<file path="config.mk">
export PLATFORM = ihp-sg13g2
export DESIGN_NAME = pipeline_ctrl_m
export DESIGN_NICKNAME = d
export VERILOG_FILES = /design/src/rtl/pipeline_ctrl_m.sv
export SDC_FILE = /design/constraint.sdc
export NUM_CORES = 1
export LEC_CHECK = 0
export CAP_MARGIN = 20
export CORE_ASPECT_RATIO = 0.8
export CORE_MARGIN = 20
export CORE_UTILIZATION = 30
export DETAILED_ROUTE_END_ITERATION = 8
export DONT_BUFFER_PORTS = 1
export HOLD_SLACK_MARGIN = 0.08
export RECOVER_POWER = 25
export SYNTH_ARGS = -nofsm -noshare
export SYNTH_HDL_FRONTEND = slang
export SYNTH_SLANG_ARGS = --single-unit
</file>
<file path="constraint.sdc">
create_clock -name clk -period 4.1 [get_ports clk]
set_input_delay 0.82 -clock clk [delete_from_list [all_inputs] [get_ports clk]]
set_output_delay 0.82 -clock clk [all_outputs]
set_load 0.03 [all_outputs]
</file>
<file path="src/rtl/pipeline_ctrl_m.sv">
// ID-stage controller for the RV32IM pipeline: instruction decode, branch
// resolution, load-use stalls, reset-hold sequence and the MUL/DIV handshake.
module pipeline_ctrl_m #(
   parameter int XLEN         = 32,
   parameter int RESET_CYCLES = 2,
   parameter int ENABLE_M     = 1,
   parameter int MDU_TIMEOUT  = 64
) (
   input  logic            clk,
   input  logic            rst_n,
   input  logic [6:0]      opcode_,
   input  logic [2:0]      funct3_,
   input  logic [6:0]      funct7_,
   input  logic [XLEN-1:0] rs1_value,
   input  logic [XLEN-1:0] rs2_value,
   input  logic [4:0]      id_rs1,
   input  logic [4:0]      id_rs2,
   input  logic [4:0]      ex_rd,
   input  logic            ex_is_load,
   input  logic            mdu_done,
   output logic            rst_pc_,
   output logic            sel_pc_,
   output logic            sel_jump_,
   output logic            stall_pc_,
   output logic            stall_IFID_,
   output logic            flush_IFID_,
   output logic            flush_IDEX_,
   output logic            write_regf_en_,
   output logic            write_ram_,
   output logic            sel_alu_a_,
   output logic [1:0]      sel_alu_b_,
   output logic [1:0]      sel_rd_value_,
   output logic [3:0]      op_,
   output logic            mdu_start_,
   output logic            illegal_,
   output logic            mdu_timeout_
);

   localparam logic [3:0] ALUOP_ADD  = 4'd0;
   localparam logic [3:0] ALUOP_SUB  = 4'd1;
   localparam logic [3:0] ALUOP_SLL  = 4'd2;
   localparam logic [3:0] ALUOP_SLT  = 4'd3;
   localparam logic [3:0] ALUOP_SLTU = 4'd4;
   localparam logic [3:0] ALUOP_XOR  = 4'd5;
   localparam logic [3:0] ALUOP_SRL  = 4'd6;
   localparam logic [3:0] ALUOP_SRA  = 4'd7;
   localparam logic [3:0] ALUOP_OR   = 4'd8;
   localparam logic [3:0] ALUOP_AND  = 4'd9;
   localparam logic [3:0] ALUOP_B    = 4'd10;

   localparam logic [6:0] OPC_LUI    = 7'b0110111;
   localparam logic [6:0] OPC_AUIPC  = 7'b0010111;
   localparam logic [6:0] OPC_JAL    = 7'b1101111;
   localparam logic [6:0] OPC_JALR   = 7'b1100111;
   localparam logic [6:0] OPC_BRANCH = 7'b1100011;
   localparam logic [6:0] OPC_LOAD   = 7'b0000011;
   localparam logic [6:0] OPC_STORE  = 7'b0100011;
   localparam logic [6:0] OPC_OPIMM  = 7'b0010011;
   localparam logic [6:0] OPC_OP     = 7'b0110011;

   localparam logic [6:0] F7_BASE   = 7'b0000000;
   localparam logic [6:0] F7_ALT    = 7'b0100000;
   localparam logic [6:0] F7_MULDIV = 7'b0000001;

   localparam int CNT_MAX = (RESET_CYCLES > MDU_TIMEOUT) ? RESET_CYCLES : MDU_TIMEOUT;
   localparam int CNT_W   = $clog2(CNT_MAX);
   localparam logic [CNT_W-1:0] RST_LAST = CNT_W'(RESET_CYCLES - 1);
   localparam logic [CNT_W-1:0] TO_LAST  = CNT_W'(MDU_TIMEOUT - 1);

   typedef enum logic [1:0] {ST_RST, ST_RUN, ST_MDU_WAIT} state_t;

   state_t           state, state_nxt;
   logic [CNT_W-1:0] cnt, cnt_nxt;
   logic             mdu_is_div;
   logic             uses_rs1, uses_rs2, legal, is_mdu;
   logic             hazard, br_taken, timeout_hit;
   logic [3:0]       alu_op;

   // Field legality and which source registers the ID instruction reads.
   always_comb begin
      // NOTE: every combinational output gets a default first so no path infers a latch.
      uses_rs1 = 1'b0;
      uses_rs2 = 1'b0;
      legal    = 1'b0;
      is_mdu   = 1'b0;
      case (opcode_)
         OPC_LUI, OPC_AUIPC, OPC_JAL: legal = 1'b1;
         OPC_JALR: begin
            uses_rs1 = 1'b1;
            legal    = (funct3_ == 3'd0);
         end
         OPC_BRANCH: begin
            uses_rs1 = 1'b1;
            uses_rs2 = 1'b1;
            legal    = (funct3_[2:1] != 2'b01);
         end
         OPC_LOAD: begin
            uses_rs1 = 1'b1;
            legal    = funct3_ inside {3'd0, 3'd1, 3'd2, 3'd4, 3'd5};
         end
         OPC_STORE: begin
            uses_rs1 = 1'b1;
            uses_rs2 = 1'b1;
            legal    = (funct3_ <= 3'd2);
         end
         OPC_OPIMM: begin
            uses_rs1 = 1'b1;
            if (funct3_ == 3'd1)      legal = (funct7_ == F7_BASE);
            else if (funct3_ == 3'd5) legal = (funct7_ == F7_BASE) || (funct7_ == F7_ALT);
            else                      legal = 1'b1;
         end
         OPC_OP: begin
            uses_rs1 = 1'b1;
            uses_rs2 = 1'b1;
            if (funct7_ == F7_BASE)     legal = 1'b1;
            else if (funct7_ == F7_ALT) legal = (funct3_ == 3'd0) || (funct3_ == 3'd5);
            else if (funct7_ == F7_MULDIV) begin
               is_mdu = (ENABLE_M != 0);
               legal  = is_mdu;
            end
         end
         default: ;
      endcase
   end

   always_comb begin
      alu_op = ALUOP_ADD;
      case (funct3_)
         3'd0: alu_op = (opcode_ == OPC_OP && funct7_ == F7_ALT) ? ALUOP_SUB : ALUOP_ADD;
         3'd1: alu_op = ALUOP_SLL;
         3'd2: alu_op = ALUOP_SLT;
         3'd3: alu_op = ALUOP_SLTU;
         3'd4: alu_op = ALUOP_XOR;
         3'd5: alu_op = funct7_[5] ? ALUOP_SRA : ALUOP_SRL;
         3'd6: alu_op = ALUOP_OR;
         default: alu_op = ALUOP_AND;
      endcase
   end

   always_comb begin
      br_taken = 1'b0;
      case (funct3_)
         3'd0: br_taken = (rs1_value == rs2_value);
         3'd1: br_taken = (rs1_value != rs2_value);
         3'd4: br_taken = ($signed(rs1_value) <  $signed(rs2_value));
         3'd5: br_taken = ($signed(rs1_value) >= $signed(rs2_value));
         3'd6: br_taken = (rs1_value <  rs2_value);
         3'd7: br_taken = (rs1_value >= rs2_value);
         default: ;
      endcase
   end

   assign hazard = ex_is_load && (ex_rd != 5'd0) &&
                   ((uses_rs1 && ex_rd == id_rs1) || (uses_rs2 && ex_rd == id_rs2));
   assign timeout_hit = (state == ST_MDU_WAIT) && !mdu_done && (cnt == TO_LAST);

   always_ff @(posedge clk or negedge rst_n) begin
      if (!rst_n) begin
         state        <= ST_RST;
         cnt          <= '0;
         mdu_timeout_ <= 1'b0;
         mdu_is_div   <= 1'b0;
      end else begin
         // NOTE: sequential state uses non-blocking assignments so all registers update together.
         state <= state_nxt;
         cnt   <= cnt_nxt;
         if (timeout_hit) mdu_timeout_ <= 1'b1;
         if (mdu_start_)  mdu_is_div   <= funct3_[2];
      end
   end

   always_comb begin
      state_nxt = state;
      cnt_nxt   = cnt;
      case (state)
         ST_RST: begin
            if (cnt == RST_LAST) begin
               state_nxt = ST_RUN;
               cnt_nxt   = '0;
            end else begin
               cnt_nxt = cnt + 1'b1;
            end
         end
         ST_RUN: begin
            if (!hazard && legal && is_mdu) begin
               state_nxt = ST_MDU_WAIT;
               cnt_nxt   = '0;
            end
         end
         ST_MDU_WAIT: begin
            if (mdu_done || timeout_hit) begin
               state_nxt = ST_RUN;
               cnt_nxt   = '0;
            end else begin
               cnt_nxt = cnt + 1'b1;
            end
         end
         default: state_nxt = ST_RST;
      endcase
   end

   always_comb begin
      rst_pc_        = 1'b0;
      sel_pc_        = 1'b0;
      sel_jump_      = 1'b0;
      stall_pc_      = 1'b0;
      stall_IFID_    = 1'b0;
      flush_IFID_    = 1'b0;
      flush_IDEX_    = 1'b0;
      write_regf_en_ = 1'b0;
      write_ram_     = 1'b0;
      sel_alu_a_     = 1'b0;
      sel_alu_b_     = 2'd0;
      sel_rd_value_  = 2'd0;
      op_            = ALUOP_ADD;
      mdu_start_     = 1'b0;
      illegal_       = 1'b0;
      case (state)
         ST_RST: begin
            rst_pc_     = 1'b1;
            flush_IFID_ = 1'b1;
            flush_IDEX_ = 1'b1;
         end
         ST_RUN: begin
            if (hazard) begin
               stall_pc_   = 1'b1;
               stall_IFID_ = 1'b1;
               flush_IDEX_ = 1'b1;
            end else if (!legal) begin
               illegal_ = 1'b1;
            end else if (is_mdu) begin
               mdu_start_  = 1'b1;
               stall_pc_   = 1'b1;
               stall_IFID_ = 1'b1;
            end else begin
               case (opcode_)
                  OPC_OPIMM: begin
                     write_regf_en_ = 1'b1;
                     op_            = alu_op;
                  end
                  OPC_OP: begin
                     write_regf_en_ = 1'b1;
                     sel_alu_b_     = 2'd1;
                     op_            = alu_op;
                  end
                  OPC_LUI: begin
                     write_regf_en_ = 1'b1;
                     op_            = ALUOP_B;
                  end
                  OPC_AUIPC: begin
                     write_regf_en_ = 1'b1;
                     sel_alu_a_     = 1'b1;
                  end
                  OPC_LOAD: begin
                     write_regf_en_ = 1'b1;
                     sel_rd_value_  = 2'd1;
                  end
                  OPC_STORE: write_ram_ = 1'b1;
                  OPC_JAL, OPC_JALR: begin
                     sel_pc_        = 1'b1;
                     sel_jump_      = (opcode_ == OPC_JAL);
                     flush_IFID_    = 1'b1;
                     flush_IDEX_    = 1'b1;
                     sel_alu_a_     = 1'b1;
                     sel_alu_b_     = 2'd2;
                     write_regf_en_ = 1'b1;
                  end
                  OPC_BRANCH: begin
                     sel_jump_ = 1'b1;
                     if (br_taken) begin
                        sel_pc_     = 1'b1;
                        flush_IFID_ = 1'b1;
                        flush_IDEX_ = 1'b1;
                     end
                  end
                  default: ;
               endcase
            end
         end
         ST_MDU_WAIT: begin
            if (mdu_done) begin
               write_regf_en_ = 1'b1;
               sel_rd_value_  = mdu_is_div ? 2'd3 : 2'd2;
            end else if (timeout_hit) begin
               // Abort: let the stalled instruction leave ID as a bubble.
               flush_IDEX_ = 1'b1;
            end else begin
               stall_pc_   = 1'b1;
               stall_IFID_ = 1'b1;
            end
         end
         default: ;
      endcase
   end

endmodule

</file>
==> flow_metrics.py, run 1 <==
metrics = {
    "run_status": {
        "run_status": "finished clean",
    },
    "routing": {
        "ant_nets": 0,
        "routed_wl_mm": 12.3,
        "wl_per_cell_um": 30.8,
        "drtIter0Drc": 126,
        "wl_metal3_mm": 6.15,
        "wl_metal2_mm": 5.83,
        "via_per_inst": 6.92,
        "wl_metal4_um": 284,
        "drtPass1Iterations": 4,
        "drc": 0,
        "num_vias": 2756,
    },
    "timing": {
        "rsz0062_at_grt": "no",
        "finalCritPeriodShare": 0.824,
        "period_needed_ps": 3380,
        "setup_viol": 0,
        "drv_fanout": 0,
        "slew_headroom": 0.804,
        "fin_skew_ps": 2.62,
        "final_hold_viol_count": 0,
        "final_max_slew_viol_count": 0,
        "hold_slack_ps": 301,
        "worst_pin_slew_ps": 492,
        "setup_tns_ps": 0,
        "fmax_ghz": 0.296,
    },
    "yosys": {
        "synth.most_common_cell": "o21ai_1",
        "synthTopCellsByArea": "dfrbpq_1, o21ai_1, nand2b_1",
        "synthesis.area_mm2": 0.00437,
        "yosysTopAreaCellShare": 0.112,
        "syn_inst": 405,
        "seq_area_frac_synth": 0.112,
        "synth_cell_types": 39,
        "syn-num-nets": 505,
        "synth_top_cell_by_area": "dfrbpq_1",
        "syn_avg_cell_area_um2": 10.8,
        "yosys_warnings": 1,
        "synth_flop_cell": "dfrbpq_1",
        "yosys-top-cells-count": "o21ai_1, nand2b_1, nand2_1, nor2_1, inv_1",
        "synth_seq_cells": 10,
    },
    "floorplan": {
        "io_pins": 121,
        "start_util": 0.319,
        "num_rows": 27,
        "die_h_um": 148,
        "design.core.area_mm2": 0.0137,
        "dieArea_mm2": 0.0259,
        "die_width_um": 175,
        "taps": 0,
    },
    "place": {
        "place_congestion": 0.595,
        "place_hpwl_mm": 10.9,
        "io_buffer_count": 0,
        "placed_area_mm2": 0.00426,
    },
    "worst_setup_path": {
        "cp.required_ps": 3280,
        "crit_arrival_ps": 2560,
        "crit_fanout": 3,
        "start_kind": "input pin",
        "rrSetupSlack_ps": 2870,
        "end_kind": "output port",
        "criticalPathCategory": "input pin to output port",
    },
    "power_and_ir_drop": {
        "p_leak_nw": 596,
        "powerDensity_mw_per_mm2": 61.5,
        "ir_drop_uv": 598,
        "p_total_mw": 0.265,
    },
    "cts": {
        "cts_tree": "done",
        "cts_sinks": 10,
        "cts_buffer_depth": 2,
        "h-tree-depth": 1,
        "postCtsHoldBufs": 0,
        "insertion_delay_ps": 170,
        "clkTransAtPathRegs_ps": 40,
        "cts_buffers": 3,
        "postCtsSetupBuffers": 0,
        "cts.repair.resized": 0,
        "root_buffer": "buf_4",
    },
    "cells_and_area": {
        "fill_cells": 960,
        "n_antenna_cell": 0,
        "finish.instance_area_mm2": 0.00431,
        "drive_above_1_share": 0.0628,
        "seqCellArea_um2": 490,
        "area_growth_pct": -1.49,
        "post-route-util": 0.314,
        "fin_nets": 500,
        "multiInputGateArea_mm2": 0.00357,
    },
    "global_routing": {
        "grt.total_usage": 0.0614,
        "gr-total-overflow": 0,
        "antenna_found_initial": 0,
        "grt_max_degree": 16,
        "grt_pass1_vias": 2795,
        "grt_pass1_wl_mm": 18.4,
    },
    "worst_hold_path": {
        "hold_path.class": "flip-flop to flip-flop",
    },
    "run": {
        "drv_cap": 0,
    },
}
## through the flow
step	worst slack [ps]	std cells
5_1_grt	599	398
2_1_floorplan	1090	405
4_1_cts	746	398
6_report	720	398
3_3_place_gp	789	395
3_5_place_dp	749	395
## per-layer routing
layer   GRT usage  part of all wire
Metal3      0.108              0.50
Metal4    0.00106             0.023
Metal5          0                 0
Metal2      0.140              0.48
## final cells by class
class | instances | share of cell area
multi-input combinational | 350 | 0.830
sequential | 10 | 0.114
inverter | 34 | 0.0447
clock buffer | 3 | 0.0101
timing repair buffer | 1 | 0.00169
## critical path, stage by stage
cell and delay [ps]:
xor2_1 90, nor4_1 240, nand4_1 310, or4_1 270
a221oi_1 110, nor4_1 100, mux2_1 140, nor4_2 200
o21ai_1 280
## cells in the final DEF, fill, tap and decap left out, drive strengths merged, types with 4 or more instances in the layout
cell     n
nand2   34
xor2    19
inv     34
nor3    15
xnor2   10
buf      4
nand2b  34
a21oi   26
a22oi    9
nand3   12
nand3b   4
nor4    21
and2    11
nor2b   31
or4      6
a21o     6
dfrbpq  10
mux2     4
nand4   14
a221oi   8
or2      5
o21ai   42
nor2    31
## report_power, final
group          total, mW  internal, mW  switching (mW)
Combinational     0.0915        0.0453          0.0462
Sequential         0.126         0.126        0.000441
Clock             0.0470        0.0268          0.0197
## cells by family (layout without fill, tap and decap cells)
| logic type | after synthesis | in the layout | share of synthesized area |
|---|---|---|---|
| DFF | 10 | 10 | 0.112 |
| buffers and inverters | 45 | 38 | 0.0706 |
| and+or+nand+nor | 226 | 226 | 0.495 |
| muxes | 4 | 4 | 0.0170 |
| xor gates and xnor gates | 29 | 29 | 0.0963 |
| AOI/OAI and AO/OA | 91 | 91 | 0.209 |
## registers in the layout, indices dropped and copies added (netlist names)
register and flops:
mdu_is_div 1, mdu_timeout_ 1, state 2, cnt 6
## path summary, 6_finish.rpt
path,from,end,depth (start not counted)
setup / recovery,rs1_value[19],flush_IDEX_,9
hold / removal,cnt[3]$_DFFE_PN0P_,cnt[3]$_DFFE_PN0P_,2
setup reg to reg,cnt[2]$_DFFE_PN0P_,cnt[4]$_DFFE_PN0P_,7
hold reg to reg,cnt[3]$_DFFE_PN0P_,cnt[3]$_DFFE_PN0P_,2
max in group asynchronous,rst_n,cnt[2]$_DFFE_PN0P_,0
min in group asynchronous,rst_n,state[0]$_DFFE_PN0P_,0
Note: power is estimated with default switching activity, not from simulation.
==> run 2: changes to the inputs <==
Clock period 4.1 ns to 3.38 ns, I/O delays scaled along.
==> run 2 against run 1 <==
- clock-buffer cell count did not move
- core utilization rose by 0.11 points
- clock power rose by 25%
- critical path type unchanged
- via count rose by 1.1%
- non-clock buffer count rose by 2
- sequential share of layout area barely moved
==> flow_metrics.py, run 2 (synthesis results as in run 1) <==
metrics = {
    "run_status": {
        "run_status": "finished clean",
    },
    "floorplan": {
        "io_pins": 121,
        "taps": 0,
        "design.core.area_mm2": 0.0137,
        "num_rows": 27,
        "start_util": 0.319,
        "die_width_um": 175,
        "dieArea_mm2": 0.0259,
        "die_h_um": 148,
    },
    "cts": {
        "insertion_delay_ps": 170,
        "postCtsSetupBuffers": 0,
        "postCtsHoldBufs": 0,
        "cts_sinks": 10,
        "cts.repair.resized": 0,
        "h-tree-depth": 1,
        "clkTransAtPathRegs_ps": 40,
        "cts_buffer_depth": 2,
        "cts_tree": "done",
        "cts_buffers": 3,
        "root_buffer": "buf_4",
    },
    "routing": {
        "ant_nets": 0,
        "routed_wl_mm": 12.2,
        "via_per_inst": 6.96,
        "num_vias": 2785,
        "wl_per_cell_um": 30.6,
        "drtPass1Iterations": 4,
        "drtIter0Drc": 146,
        "drc": 0,
    },
    "timing": {
        "worst_pin_slew_ps": 484,
        "final_hold_viol_count": 0,
        "rsz0062_at_grt": "no",
        "setup_viol": 0,
        "slew_headroom": 0.807,
        "fmax_ghz": 0.327,
        "final_max_slew_viol_count": 0,
        "fin_skew_ps": 3.40,
        "setup_tns_ps": 0,
        "drv_fanout": 0,
        "period_needed_ps": 3060,
        "finalCritPeriodShare": 0.905,
    },
    "cells_and_area": {
        "area_growth_pct": -1.16,
        "largest_reg_flops": 6,
        "post-route-util": 0.315,
        "fin_nets": 502,
        "final_cells": 400,
        "final_common_cell": "o21ai_1",
        "finish.instance_area_mm2": 0.00432,
        "final_cell_mix": "o21ai_1, nand2b_1, nor2_1, nand2_1, inv_1",
        "top_regs": "cnt x6, state x2",
        "regMostFlops": "cnt",
        "drive_above_1_share": 0.0625,
        "n_antenna_cell": 0,
    },
    "global_routing": {
        "grt.total_usage": 0.0613,
        "gr-total-overflow": 0,
        "antenna_found_initial": 0,
        "grt_pass1_vias": 2761,
        "grt_max_degree": 16,
        "grt_pass1_wl_mm": 18.3,
    },
    "worst_setup_path": {
        "crit_fanout": 5,
        "criticalPathCategory": "input pin to output port",
        "crit_arrival_ps": 2380,
        "start_kind": "input pin",
        "worstRegToRegCells": 7,
        "end_kind": "output port",
        "cp.required_ps": 2700,
    },
    "power_and_ir_drop": {
        "p_leak_nw": 592,
        "powerDensity_mw_per_mm2": 75.0,
        "ir_drop_uv": 505,
        "p_total_mw": 0.324,
    },
    "place": {
        "place_congestion": 0.596,
        "placed_area_mm2": 0.00428,
        "dp_cells": 397,
        "place_hpwl_mm": 11.0,
        "io_buffer_count": 0,
    },
    "worst_hold_path": {
        "hold_depth": 2,
        "hold_path.class": "flip-flop to flip-flop",
    },
    "run": {
        "drv_cap": 0,
    },
}
## run 2: through the flow
stage                     hold WS, ps  worst slack, ps
after floorplan                   271              660
after global placement            293              414
after detailed placement          294              334
after CTS                         306              334
after global routing              324              142
final                             308              320
## run 2: layout make-up
cell class	count	area [µm²]
Multi-Input combinational cell	350	3570
Clock buffer	3	43.5
Fill cell	969	9400
Inverter	34	192
Timing Repair Buffer	3	21.8
Sequential cell	10	490
## run 2: power by group
group	switching (mW)	internal [mW]	total (mW)
Combinational	0.0573	0.0550	0.112
Clock	0.0255	0.0325	0.0586
Sequential	0.000543	0.152	0.153
## run 2: final timing paths
kind | endpoint | slack, ps | from
min | cnt[3]$_DFFE_PN0P_ | 310 | cnt[3]$_DFFE_PN0P_
max | flush_IDEX_ | 320 | rs2_value[28]
max in group asynchronous | cnt[1]$_DFFE_PN0P_ | 2760 | rst_n
min reg2reg | cnt[3]$_DFFE_PN0P_ | 310 | cnt[3]$_DFFE_PN0P_
min in group asynchronous | mdu_timeout_$_DFFE_PN0P_ | 600 | rst_n
max reg2reg | state[0]$_DFFE_PN0P_ | 2140 | cnt[0]$_DFFE_PN0P_
## run 2: worst max-delay path, cell delays in order
cell	delay, ps
nor2b_2	80
nor4_2	250
nand4_1	300
or4_1	260
a221oi_1	110
nor4_1	100
mux2_1	140
nor4_2	190
o21ai_1	280
## run 2: per-layer routing
layer	wire, µm	vias to the layer above	GRT usage
Metal1	-	1422	-
Metal4	280	0	0
Metal2	5940	1282	0.140
Metal5	0	-	0
Metal3	6010	81	0.109
==> run 3: changes to the inputs <==
Settings changed: CORE_UTILIZATION 30 to 67, PLACE_DENSITY set to 0.83.
==> run 3 against run 2 <==
- routed wire length is 13% lower
- worst setup slack better by 94 ps
- non-clock buffer count is 1 lower
- core utilization is 39 points higher
- hold slack better by 12 ps
- critical path depth stayed put
- global-route usage is 3.6 points higher
- clock power is 0.7% lower
- largest power group unchanged
==> flow_metrics.py, run 3 (synthesis results as in run 1) <==
metrics = {
    "cells_and_area": {
        "final_common_cell": "o21ai_1",
        "regMostFlops": "cnt",
        "largest_reg_flops": 6,
        "fill_cells": 330,
        "drive_above_1_share": 0.0627,
        "n_antenna_cell": 0,
        "post-route-util": 0.706,
        "final_cell_mix": "o21ai_1, nand2b_1, nor2_1, nand2_1, inv_1",
        "top_regs": "cnt x6, state x2",
        "fin_nets": 501,
        "area_growth_pct": -1.33,
    },
    "power_and_ir_drop": {
        "pwr-share-seq": 0.476,
        "p_leak_nw": 128,
        "ir_drop_uv": 1390,
        "clkPwrFrac": 0.181,
        "switchingPower_mw": 0.0808,
        "power.share.switching": 0.252,
        "p_comb_frac": 0.342,
        "powerDensity_mw_per_mm2": 74.4,
        "p_int_mw": 0.240,
    },
    "worst_setup_path": {
        "worstRegToRegCells": 7,
        "crit_end": "flush_IFID_",
        "rrSetupSlack_ps": 2180,
        "cp_slowest_stage_delay_ps": 270,
        "crit_arrival_ps": 2290,
        "cp_cell_sequence": "xor2_1 -> nor4_1 -> nand4_1 -> or4_1 -> a221oi_1 -> nor4_1 -> mux2_1 -> nor4_2 -> o21ai_1",
        "crit_top_cell": "nor4_1",
        "worst-path-stages": 9,
        "path_buf_inv": 0,
        "criticalPathCategory": "input pin to output port",
        "cp_slowest_cell": "nand4_1",
        "startpoint": "rs1_value[19]",
        "end_kind": "output port",
        "timing.rr.start": "cnt[1]$_DFFE_PN0P_",
        "start_kind": "input pin",
        "regToRegEndpoint": "state[0]$_DFFE_PN0P_",
        "cp.required_ps": 2700,
        "crit_fanout": 3,
        "crit_family": "simple AND/OR/NAND/NOR gates",
    },
    "timing": {
        "setup_tns_ps": 0,
        "final_hold_viol_count": 0,
        "period_needed_ps": 2970,
        "slew_headroom": 0.799,
        "fin_skew_ps": 1.62,
        "fmax_ghz": 0.337,
        "final_max_slew_viol_count": 0,
        "rsz0062_at_grt": "no",
        "setup_viol": 0,
        "worst_pin_slew_ps": 505,
        "drv_fanout": 0,
        "finalCritPeriodShare": 0.878,
    },
    "routing": {
        "drtPass1Iterations": 4,
        "via_per_inst": 6.93,
        "drtIter0Drc": 128,
        "num_vias": 2767,
        "routed_wl_mm": 10.7,
        "wl_per_cell_um": 26.7,
        "ant_nets": 0,
        "drc": 0,
    },
    "place": {
        "place_hpwl_mm": 9.41,
        "place_congestion": 0.597,
        "io_buffer_count": 0,
    },
    "cts": {
        "cts_buffer_depth": 2,
        "h-tree-depth": 1,
        "postCtsSetupBuffers": 0,
        "cts.repair.resized": 0,
        "cts_sinks": 10,
        "root_buffer": "buf_4",
        "cts_tree": "done",
        "cts_buffers": 3,
        "postCtsHoldBufs": 0,
        "insertion_delay_ps": 170,
        "clkTransAtPathRegs_ps": 40,
    },
    "global_routing": {
        "grt_pass1_vias": 2697,
        "grt.total_usage": 0.0971,
        "antenna_found_initial": 0,
        "grt_pass1_wl_mm": 16.7,
        "gr-total-overflow": 0,
        "grt_max_degree": 16,
    },
    "floorplan": {
        "die_width_um": 130,
        "num_rows": 18,
        "dieArea_mm2": 0.0146,
        "start_util": 0.716,
        "die_h_um": 112,
        "design.core.area_mm2": 0.00611,
        "taps": 0,
        "io_pins": 121,
    },
    "worst_hold_path": {
        "hold_path.class": "flip-flop to flip-flop",
        "hold_depth": 2,
    },
    "run_status": {
        "run_status": "finished clean",
    },
    "run": {
        "drv_cap": 0,
    },
}
-- run 3: cell count changes in the layout (fill, tap and decap cells not counted), sizes merged --
cell,delta
buf,-1
-- run 3: per-stage QoR --
stage / hold slack [ps] / power (mW) / cell area (µm²) / worst slack (ps) / instances
final: 320 / 0.321 / 4310 / 414 / 399
after global routing: 349 / 0.340 / 4310 / 280 / 399
after CTS: 326 / 0.320 / 4310 / 445 / 399
after detailed placement: 308 / 0.263 / 4270 / 449 / 396
after global placement: 297 / 0.260 / 4270 / 510 / 396
after floorplan: 271 / 0.254 / 4370 / 660 / 405
-- run 3: how the worst min path moves through the flow --
| stage | start | end |
|---|---|---|
| 6_report | cnt[2]$_DFFE_PN0P_ | cnt[2]$_DFFE_PN0P_ |
| 5_1_grt | mdu_is_div$_DFFE_PN0P_ | mdu_is_div$_DFFE_PN0P_ |
| 4_1_cts | cnt[2]$_DFFE_PN0P_ | cnt[2]$_DFFE_PN0P_ |
| 3_5_place_dp | cnt[2]$_DFFE_PN0P_ | cnt[2]$_DFFE_PN0P_ |
| 3_3_place_gp | cnt[3]$_DFFE_PN0P_ | cnt[3]$_DFFE_PN0P_ |
| 2_1_floorplan | cnt[3]$_DFFE_PN0P_ | cnt[3]$_DFFE_PN0P_ |
-- run 3: power groups by stage --
stage,combinational (mW),clock [mW],sequential (mW)
2_1_floorplan,0.0998,0,0.154
3_3_place_gp,0.105,0,0.155
3_5_place_dp,0.108,0,0.155
4_1_cts,0.108,0.0589,0.153
5_1_grt,0.122,0.0653,0.153
6_report,0.110,0.0582,0.153
-- run 3: final cells by class --
| cell class | count | area, µm² | area share |
|---|---|---|---|
| inverters | 34 | 192 | 0.0446 |
| flip-flops and latches | 10 | 490 | 0.114 |
| clock buffers | 3 | 43.5 | 0.0101 |
| multi-input cells | 350 | 3570 | 0.828 |
| repair buffers | 2 | 14.5 | 0.00337 |
-- run 3: routing by layer --
metal	wire length [µm]	up-vias	GRT usage
Metal5	0	-	0
Metal4	280	0	0
Metal3	5010	80	0.159
Metal2	5370	1273	0.242
Metal1	-	1414	-
-- run 3: worst min-delay path, delay by kind of cell, from the launching register on --
| family | cells | cell delay (ps) |
|---|---|---|
| AO/OA/AOI/OAI | 2 | 80 |
| flip-flops | 1 | 200 |
